$ cat src/rtl/dmem_access_unit.sv
// Data-memory access unit: converts MEM-stage load/store requests into
// single word-wide bus transactions with byte enables, extends load data,
// stalls the pipeline while a transaction is outstanding, and rejects
// misaligned/illegal accesses or aborts on bus timeout.
module dmem_access_unit #(
    parameter int ADDR_WIDTH     = 32,
    parameter int TIMEOUT_CYCLES = 64
) (
    input  logic                  CLK,
    input  logic                  RST,
    input  logic                  MEM_READ,
    input  logic                  MEM_WRITE,
    input  logic [2:0]            FUNC3,
    input  logic [ADDR_WIDTH-1:0] ADDR,
    input  logic [31:0]           WRITE_DATA,
    output logic [31:0]           READ_DATA,
    output logic                  BUSY,
    output logic                  MISALIGN,
    output logic                  BUS_ERR,
    output logic                  DMEM_REQ,
    output logic                  DMEM_WE,
    output logic [3:0]            DMEM_BE,
    output logic [ADDR_WIDTH-1:0] DMEM_ADDR,
    output logic [31:0]           DMEM_WDATA,
    input  logic [31:0]           DMEM_RDATA,
    input  logic                  DMEM_ACK
);

    typedef enum logic [1:0] {
        ST_IDLE = 2'd0,
        ST_WAIT = 2'd1,
        ST_DONE = 2'd2
    } state_t;

    // Counter only needs to reach TIMEOUT_CYCLES-1; a width of 1 covers the disabled case.
    localparam int CNT_W = (TIMEOUT_CYCLES > 1) ? $clog2(TIMEOUT_CYCLES + 1) : 1;
    localparam logic [CNT_W-1:0] CNT_LAST = CNT_W'((TIMEOUT_CYCLES > 0) ? TIMEOUT_CYCLES - 1 : 0);

    state_t            state, state_nxt;
    logic [CNT_W-1:0]  wait_cnt;
    logic [2:0]        func3_q;
    logic [1:0]        lane_q;
    logic              bus_err_q;
    logic              access_req;
    logic              illegal;
    logic              start;
    logic              timeout_hit;
    logic [3:0]        be_nxt;
    logic [31:0]       wdata_nxt;

    // Pick the addressed byte/half out of the bus word and sign- or zero-extend it.
    function automatic logic [31:0] extend_load(input logic [31:0] word,
                                                input logic [2:0]  f3,
                                                input logic [1:0]  lane);
        logic [7:0]  b;
        logic [15:0] h;
        logic [31:0] r;
        case (lane)
            2'd0:    b = word[7:0];
            2'd1:    b = word[15:8];
            2'd2:    b = word[23:16];
            default: b = word[31:24];
        endcase
        h = lane[1] ? word[31:16] : word[15:0];
        case (f3)
            3'b000:  r = {{24{b[7]}}, b};
            3'b001:  r = {{16{h[15]}}, h};
            3'b100:  r = {24'b0, b};
            3'b101:  r = {16'b0, h};
            default: r = word;
        endcase
        return r;
    endfunction

    // Request decode: legality, lane placement of store data and byte enables.
    always_comb begin
        logic f3_bad;
        logic size_bad;
        access_req = MEM_READ | MEM_WRITE;
        if (MEM_WRITE) begin
            f3_bad = FUNC3[2] | (FUNC3[1:0] == 2'b11);
        end else begin
            f3_bad = (FUNC3 == 3'b011) || (FUNC3 == 3'b110) || (FUNC3 == 3'b111);
        end
        size_bad = ((FUNC3[1:0] == 2'b01) && ADDR[0]) ||
                   ((FUNC3[1:0] == 2'b10) && (ADDR[1:0] != 2'b00));
        illegal  = (MEM_READ & MEM_WRITE) | f3_bad | size_bad;
        start    = (state == ST_IDLE) && access_req && !illegal;

        be_nxt    = 4'b1111;
        wdata_nxt = WRITE_DATA;
        if (MEM_WRITE) begin
            case (FUNC3[1:0])
                2'b00: begin
                    be_nxt    = 4'b0001 << ADDR[1:0];
                    wdata_nxt = {4{WRITE_DATA[7:0]}};
                end
                2'b01: begin
                    be_nxt    = 4'b0011 << ADDR[1:0];
                    wdata_nxt = {2{WRITE_DATA[15:0]}};
                end
                default: begin
                    be_nxt    = 4'b1111;
                    wdata_nxt = WRITE_DATA;
                end
            endcase
        end

        // ACK on the final count takes priority over the abort.
        timeout_hit = (TIMEOUT_CYCLES != 0) && !DMEM_ACK && (wait_cnt == CNT_LAST);
    end

    // State register.
    always_ff @(posedge CLK) begin
        if (RST) state <= ST_IDLE;
        else     state <= state_nxt;
    end

    // Next-state and handshake outputs.
    always_comb begin
        state_nxt = state;
        BUSY      = 1'b0;
        MISALIGN  = 1'b0;
        DMEM_REQ  = 1'b0;
        BUS_ERR   = 1'b0;
        case (state)
            ST_IDLE: begin
                if (access_req && illegal) begin
                    MISALIGN = 1'b1;
                end else if (start) begin
                    BUSY      = 1'b1;
                    state_nxt = ST_WAIT;
                end
            end
            ST_WAIT: begin
                BUSY     = 1'b1;
                DMEM_REQ = 1'b1;
                if (DMEM_ACK || timeout_hit) state_nxt = ST_DONE;
            end
            ST_DONE: begin
                BUS_ERR   = bus_err_q;
                state_nxt = ST_IDLE;
            end
            default: state_nxt = ST_IDLE;
        endcase
    end

    // Transaction capture, timeout counting and load-result update.
    always_ff @(posedge CLK) begin
        if (RST) begin
            READ_DATA  <= '0;
            DMEM_WE    <= 1'b0;
            DMEM_BE    <= '0;
            DMEM_ADDR  <= '0;
            DMEM_WDATA <= '0;
            func3_q    <= '0;
            lane_q     <= '0;
            wait_cnt   <= '0;
            bus_err_q  <= 1'b0;
        end else begin
            case (state)
                ST_IDLE: begin
                    if (start) begin
                        DMEM_WE    <= MEM_WRITE;
                        DMEM_BE    <= be_nxt;
                        DMEM_ADDR  <= {ADDR[ADDR_WIDTH-1:2], 2'b00};
                        DMEM_WDATA <= wdata_nxt;
                        func3_q    <= FUNC3;
                        lane_q     <= ADDR[1:0];
                        wait_cnt   <= '0;
                        bus_err_q  <= 1'b0;
                    end
                end
                ST_WAIT: begin
                    if (DMEM_ACK) begin
                        if (!DMEM_WE) READ_DATA <= extend_load(DMEM_RDATA, func3_q, lane_q);
                    end else if (timeout_hit) begin
                        bus_err_q <= 1'b1;
                        if (!DMEM_WE) READ_DATA <= '0;
                    end else begin
                        wait_cnt <= wait_cnt + 1'b1;
                    end
                end
                default: bus_err_q <= 1'b0;
            endcase
        end
    end

endmodule
$ cat config.mk
export PLATFORM = ihp-sg13g2
export DESIGN_NAME = dmem_access_unit
export DESIGN_NICKNAME = d
export VERILOG_FILES = /design/src/rtl/dmem_access_unit.sv
export SDC_FILE = /design/constraint.sdc
export NUM_CORES = 1
export LEC_CHECK = 0
export BUFFER_PORTS_ARGS = -buffer_cell sg13g2_buf_2
export CAP_MARGIN = 20
export CELL_PAD_IN_SITES_DETAIL_PLACEMENT = 0
export CELL_PAD_IN_SITES_GLOBAL_PLACEMENT = 1
export CORE_MARGIN = 20
export CORE_UTILIZATION = 36
export CTS_BUF_LIST = sg13g2_buf_16
export CTS_CLUSTER_SIZE = 6
export DETAILED_ROUTE_END_ITERATION = 10
export PLACE_DENSITY_LB_ADDON = 0.1
export SYNTH_ARGS = -nofsm -noshare
export SYNTH_HDL_FRONTEND = slang
export SYNTH_SLANG_ARGS = --single-unit
$ cat constraint.sdc
create_clock -name CLK -period 1.1 [get_ports CLK]
set_input_delay 0.11 -clock CLK [delete_from_list [all_inputs] [get_ports CLK]]
set_output_delay 0.11 -clock CLK [all_outputs]
set_load 0.1 [all_outputs]
==> out/qor.csv, run 1 <==
stage,metric,value,unit
worst_setup_path,Critical Path RT,1.24,ns
synth,Syn. warnings,1,
cts,clk root buf,buf_16,
timing,setup ws final,-0.0556,ns
min_path,worst hold path type,input pin to flip-flop,
worst_setup_path,R2R Path Start,state[1],
cts,"Reg clk slew, reported paths",0.02,ns
synth,Compound-Gate Fraction of Synth Area,19.0,%
timing,Tcrit/Tclk final,105,%
placement,pre-CTS setup slack,-0.171,ns
timing,Setup Skew,0.00588,ns
outcome,status,"complete, but fails checks",
synth,commonest cells in the netlist,"119 x nand2_1, 114 x dfrbpq_1, 99 x a21oi_1",
timing,final hold violation count,0,
timing,"Setup violations, final",65,
global_route,vias in the first global route,6266,
synth,post-synth top area share,51.9,%
final_layout,synth-to-layout area growth,68.9,%
cts,Clock Path Buffers,3,
floorplanning,Core ar.,0.0293,sq mm
final_layout,n_diodes,0,
floorplanning,DIE AREA,0.0453,sq mm
synth,Yosys top cell by area,dfrbpq_1,
final_layout,filler cell count,1559,
detailed_routing,post-DR vias/cell,5.17,
floorplanning,Die Span Y,213,um
placement,port bufs,206,
global_route,first-pass GRT wire length,44.0,mm
worst_setup_path,worst reg2reg path endpoint,DMEM_WDATA[31],
power_and_ir_drop,maximum vdd drop,13300,uV
job,max_cap viols,0,
detailed_routing,Initial DRC Count,221,
floorplanning,num rows,45,
synth,"FF+latch count, synth",114,
synth,xor-xnor portion of the synthesized cell area,0,%
synth,Gate Count Post-Synth,666,
detailed_routing,DR vias,5992,
cts,CTS Sinks,114,
synth,Simple-Gate Fraction of Synth Area,19.1,%
outcome,violated checks,"fanout limit, setup timing",
detailed_routing,Remaining DRCs,0,
global_route,Tot GR Track Use,8.60,%
global_route,antenna violations before repair,0,
synth,mapped cell area,0.0108,sq mm
global_route,largest net degree at the start of global routing,17,
synth,post-synthesis mux area share,3.20,%
worst_setup_path,R2R cell count,10,
cts,CTS tree,done,
worst_setup_path,slack of the worst reg-to-reg path,-0.06,ns
timing,slew margin rel.,90.3,%
final_layout,nets,1250,
global_route,Overflow after GRT,0,
worst_setup_path,CP Max Fanout,8,
placement,cell area after placement,0.0142,sq mm
detailed_routing,DRT Metal2 WL,16.8,mm
worst_setup_path,critical path class,flip-flop to flip-flop,
floorplanning,Ports,209,
detailed_routing,drt wl/cell,25.8,um
worst_setup_path,Worst Setup End Kind,flip-flop,
worst_setup_path,crit path DAT,1.30,ns
timing,RSZ-0062 raised after global routing,true,
detailed_routing,router iterations before antenna repair,4,
floorplanning,Die Wd,213,um
synth,sequential area share after synthesis,51.9,%
synth,Area contributors post-synth,"dfrbpq_1 52%, a21oi_1 8.3%, nand2_1 8.0%, a21o_1 4.7%, mux2_1 3.2%",
timing,Slew Limit Fails,0,
final_layout,fin area,0.0182,sq mm
detailed_routing,antenna-violating nets left,0,
timing,max-fanout violation count,1,
final_layout,Final Util,62.0,%
timing,f_max,865,MHz
synth,cell with the most instances after synthesis,nand2_1,
synth,Avg Inst Size Synth,16.2,sq um
placement,DP HPWL,23.5,mm
detailed_routing,Metal3 Wirelength,12.3,mm
detailed_routing,final wirelength,29.9,mm
floorplanning,number of well taps,0,
power_and_ir_drop,PD cells,918,mW/mm^2
worst_setup_path,Critical path origin,state[1],
cts,# H-tree levels,5,
timing,fin crit period,1.16,ns
cts,CTS buffer count,49,
floorplanning,Starting Density,36.7,%
synth,largest family of logic cells by synthesized area,simple AND/OR/NAND/NOR gates,
detailed_routing,DR top layer,Metal4,
detailed_routing,Metal4 WL,778,um
synth,Yosys cell types,30,
timing,Tightest Pin Transition,0.244,ns
final_layout,share of cells above drive strength 1,35.7,%
cts,Skew-Pair Late Insertion Delay,0.29,ns
placement,GP Congestion,0.561,
worst_setup_path,critical path startpoint category,flip-flop,
power_and_ir_drop,LEAKAGE,857,nW
synth,Synth Flop Type,dfrbpq_1,
worst_setup_path,Critical Path Sink,DMEM_WDATA[31],
-- through the flow --
stage / setup TNS [ns] / total power, mW / hold WS [ns] / std cells
detailed placement: -11.42 / 7.84 / 0.275 / 1043
floorplan: -0.123 / 7.23 / 0.216 / 780
finish: -1.34 / 16.7 / 0.0370 / 1158
CTS: -1.82 / 16.6 / 0.00671 / 1148
global placement: -9.75 / 7.82 / 0.277 / 1043
global route: -9.39 / 17.1 / 0.0197 / 1158
-- state kept, by name (all words and copies together), names as in the netlist --
| name | flops |
|---|---|
| DMEM_ADDR | 30 |
| DMEM_BE | 4 |
| DMEM_WDATA | 32 |
| DMEM_WE | 1 |
| READ_DATA | 32 |
| bus_err_q | 1 |
| func3_q | 3 |
| lane_q | 2 |
| state | 2 |
| wait_cnt | 7 |
-- report_power, final --
group | switching, mW | internal, mW | total, mW
registers | 0.0826 | 5.89 | 5.98
logic | 1.36 | 0.808 | 2.17
clock network | 2.07 | 6.47 | 8.54
-- cell usage in the layout (no fill, tap or decap), types with 2 or more instances in the layout --
master / Yosys / routed
a21o_1: 40 / 40
a21oi_1: 99 / 76
a21oi_2: 0 / 23
a221oi_1: 7 / 7
a22oi_1: 26 / 26
and2_1: 2 / 2
buf_1: 31 / 73
buf_16: 0 / 64
buf_2: 19 / 218
buf_4: 3 / 9
buf_8: 6 / 25
dfrbpq_1: 114 / 107
dfrbpq_2: 0 / 7
dlygate4sd3_1: 0 / 34
inv_1: 23 / 37
mux2_1: 19 / 19
nand2_1: 119 / 90
nand2_2: 0 / 29
nand2b_1: 17 / 16
nand2b_2: 2 / 3
nand3_1: 12 / 12
nand3b_1: 7 / 7
nor2_1: 37 / 22
nor2_2: 0 / 15
nor2b_1: 21 / 21
nor3_1: 22 / 8
nor3_2: 0 / 14
nor4_2: 3 / 3
o21ai_1: 28 / 28
or2_2: 2 / 2
tiehi: 1 / 114
tielo: 1 / 2
-- worst max-delay path: stages (launching register included) --
cell      delay, ns
dfrbpq_2       0.19
nor2_2         0.06
o21ai_1        0.06
buf_1          0.07
buf_2          0.08
nor3_2         0.11
buf_2          0.14
buf_16         0.11
buf_16         0.07
nand3_1        0.07
o21ai_1        0.06
-- how the worst min path moves through the flow --
stage,start,endpoint,cells after the start
6_report,WRITE_DATA[6],DMEM_WDATA[6],3
5_1_grt,WRITE_DATA[11],DMEM_WDATA[11],3
4_1_cts,WRITE_DATA[11],DMEM_WDATA[11],3
3_5_place_dp,READ_DATA[0],READ_DATA[0],2
3_3_place_gp,wait_cnt[6],wait_cnt[6],2
2_1_floorplan,ADDR[10],DMEM_ADDR[10],2
-- cell type report --
class / count / area [sq um] / share of cell area [%]
tie cells: 116 / 842 / 4.63
flip-flops and latches: 114 / 5600 / 30.8
repair buffers: 374 / 4460 / 24.6
clock inverters: 14 / 76.2 / 0.419
multi-input cells: 467 / 4840 / 26.6
clock buffers: 49 / 2220 / 12.2
inverters: 24 / 136 / 0.749
-- kinds of logic (layout without fill, tap and decap cells) --
| logic type | after synthesis | in the layout |
|---|---|---|
| simple gates | 248 | 248 |
| compound gates | 200 | 200 |
| flops | 114 | 114 |
| buf+inv | 83 | 461 |
| mux | 19 | 19 |
| other cells | 2 | 116 |
-- metal layers --
metal,vias up,global-route usage [%]
Metal1,3235,-
Metal2,2642,22.4
Metal3,115,12.8
Metal4,0,0.375
Metal5,-,0
-- what timing repair did --
item,4_1_cts,5_1_grt
hold endpoints to repair,34,0
setup buffers,8,10
endpoints found under the setup margin,97,113
gates resized for setup,25,121
hold buffers,34,0
pin swaps,24,51
(Power assumes the default switching activity.)
==> run 2, diff against run 1 <==
==> constraint.sdc (replaced) <==
create_clock -name CLK -period 1.1 [get_ports CLK]
set_input_delay 0.275 -clock CLK [delete_from_list [all_inputs] [get_ports CLK]]
set_output_delay 0.275 -clock CLK [all_outputs]
set_load 0.1 [all_outputs]
==> run 2 against run 1 <==
The run still ends with fanout limit, setup timing unresolved; worst hold slack improved by 0.13 ns; sequential share of layout area increased by 1.3 points; die area unchanged; clock skew increased by 0.011 ns; non-clock buffer count decreased by 9; worst setup slack got worse by 0.14 ns; total power decreased by 0.91%; highest routed layer unchanged.
==> out/qor.csv, run 2 (synthesis results as in run 1) <==
stage,metric,value,unit,change
final_layout,multi-input logic area,0.00453,sq mm,-6.2%
timing,fin crit period,1.30,ns,+0.145 ns
placement,port bufs,206,,unchanged
cts,CTS tree,done,,
worst_setup_path,R2R Path Start,state[1],,
final_layout,synth-to-layout area growth,62.0,%,
min_path,Hold Path Origin,ADDR[10],,
outcome,status,"complete, but fails checks",,
global_route,Tot GR Track Use,8.53,%,-0.075 points
detailed_routing,DR vias,5930,,-1.0%
cts,Clock Path Buffers,3,,unchanged
final_layout,nets,1241,,-0.72%
floorplanning,number of well taps,0,,unchanged
worst_setup_path,Critical Path RT,0.82,ns,-0.42 ns
floorplanning,DIE AREA,0.0453,sq mm,unchanged
floorplanning,Die Wd,213,um,unchanged
timing,Setup Skew,0.0165,ns,+0.0106 ns
outcome,violated checks,"fanout limit, setup timing",,
power_and_ir_drop,maximum vdd drop,17700,uV,+33%
placement,Placed Cells,1056,,+1.2%
final_layout,most frequent cells in the layout,"227 x buf_2, 114 x tiehi, 110 x nand2_1",,
cts,CTS buffer count,49,,unchanged
timing,f_max,769,MHz,-11%
timing,final hold violation count,0,,unchanged
timing,Tightest Pin Transition,0.230,ns,-0.0137 ns
timing,setup ws final,-0.200,ns,-0.145 ns
worst_setup_path,critical path class,input pin to primary output,,
timing,Slew Limit Fails,0,,unchanged
detailed_routing,Remaining DRCs,0,,unchanged
power_and_ir_drop,LEAKAGE,887,nW,+3.5%
global_route,largest net degree at the start of global routing,17,,unchanged
cts,"Reg clk slew, reported paths",0.02,ns,about the same
worst_setup_path,cell class contributing the biggest share of worst-path delay,buffers and inverters,,
final_layout,filler cell count,1592,,+2.1%
final_layout,n_diodes,0,,unchanged
placement,DP HPWL,23.0,mm,-2.4%
power_and_ir_drop,PD cells,949,mW/mm^2,+3.3%
floorplanning,num rows,45,,unchanged
placement,GP Congestion,0.563,,+0.34%
global_route,Overflow after GRT,0,,unchanged
detailed_routing,antenna-violating nets left,0,,unchanged
worst_setup_path,crit path DAT,1.03,ns,-0.27 ns
timing,Hold WS,0.164,ns,+0.127 ns
final_layout,Post-Layout Cell Count,1149,,-0.78%
timing,Tcrit/Tclk final,118,%,+13 points
timing,slew margin rel.,90.8,%,+0.55 points
worst_setup_path,critical-path cell list,"buf_2, buf_1, o21ai_1, and2_1, nand3b_1, buf_8, nand2_2, buf_16",,
timing,max-fanout violation count,1,,unchanged
cts,Skew-Pair Late Insertion Delay,0.30,ns,about the same
worst_setup_path,Worst Setup End Kind,primary output,,
global_route,antenna violations before repair,0,,unchanged
worst_setup_path,Max stage delay on crit path,0.13,ns,-0.06 ns
worst_setup_path,WP buf/inv,4,,-1
power_and_ir_drop,Final Power,16.5,mW,-0.91%
final_layout,"commonest non-fill, non-tap cell in the layout",buf_2,,
detailed_routing,drt wl/cell,25.2,um,-2.3%
worst_setup_path,Critical path origin,FUNC3[2],,
global_route,vias in the first global route,6313,,+0.75%
min_path,worst hold path type,input pin to flip-flop,,
detailed_routing,Initial DRC Count,219,,-0.90%
final_layout,biggest regs,"DMEM_WDATA x32, READ_DATA x32, DMEM_ADDR x30",,
detailed_routing,post-DR vias/cell,5.16,,-0.26%
detailed_routing,final wirelength,29.0,mm,-3.0%
floorplanning,Core ar.,0.0293,sq mm,unchanged
floorplanning,Starting Density,36.7,%,unchanged
placement,pre-CTS setup slack,-0.453,ns,-0.283 ns
cts,# H-tree levels,5,,unchanged
floorplanning,Die Span Y,213,um,unchanged
worst_setup_path,crit path max-delay cell type,nand3b_1,,
final_layout,share of cells above drive strength 1,31.9,%,-3.7 points
final_layout,Sequential Area,0.00560,sq mm,about the same
detailed_routing,router iterations before antenna repair,4,,unchanged
timing,Setup Total Neg Slack,-3.49,ns,-2.15 ns
cts,clk root buf,buf_16,,
cts,CTS Sinks,114,,unchanged
timing,RSZ-0062 raised after global routing,true,,
floorplanning,Ports,209,,unchanged
worst_setup_path,critical path startpoint category,input pin,,
job,max_cap viols,0,,unchanged
worst_setup_path,CP Max Fanout,3,,-5
timing,"Setup violations, final",103,,+58%
global_route,first-pass GRT wire length,43.9,mm,-0.13%
run 2: changes by cell type in the layout (fill, tap and decap cells not counted), sizes merged:
cell,change
dlygate4sd3,-34
buf,+25
run 2: layout make-up:
class / count / area share [%]
Clock buffer: 49 / 12.8
Timing Repair Buffer: 365 / 23.1
Inverter: 24 / 0.781
Clock inverter: 14 / 0.437
Multi-Input combinational cell: 467 / 26.0
Sequential cell: 114 / 32.1
Tie cell: 116 / 4.83
run 2: tightest hold or removal path, delay by kind of cell:
kind | cells | cell delay, ns
AO/OA/AOI/OAI | 1 | 0.05
buffers and inverters | 1 | 0.06
AND/OR/NAND/NOR | 1 | 0.03
run 2: through the flow:
stage / utilization (%) / instance area (sq um)
3_3_place_gp: 48.8 / 14300
2_1_floorplan: - / 11800
4_1_cts: 58.5 / 17100
5_1_grt: 59.5 / 17400
6_report: 59.5 / 17400
3_5_place_dp: 48.8 / 14300
run 2: final timing paths:
path / to / slack (ns) / cells past startpoint
max: BUSY / -0.20 / 8
min: DMEM_ADDR[10] / 0.16 / 3
max reg2reg: DMEM_WDATA[24] / -0.10 / 11
min reg2reg: READ_DATA[1] / 0.28 / 2
run 2: report_power, final:
group,switching [mW],internal (mW)
Clock,2.06,6.47
Sequential,0.0738,5.89
Combinational,1.31,0.718
Total,3.44,13.1
run 2: what timing repair did:
item                                    CTS  global route
endpoints found under the setup margin   92           112
gates cloned                              0             0
setup buffers                            27             9
hold buffers                              0             0
pin swaps                                34            10
resized for setup                        51            31
run 2: per-layer routing:
layer | vias up | track usage (%) | routed length, um | share of wire [%]
Metal1 | 3211 | - | - | -
Metal2 | 2641 | 21.9 | 16100 | 56
Metal3 | 78 | 13.2 | 12400 | 43
Metal4 | 0 | 0 | 492 | 1.7
Metal5 | - | 0 | 0 | 0
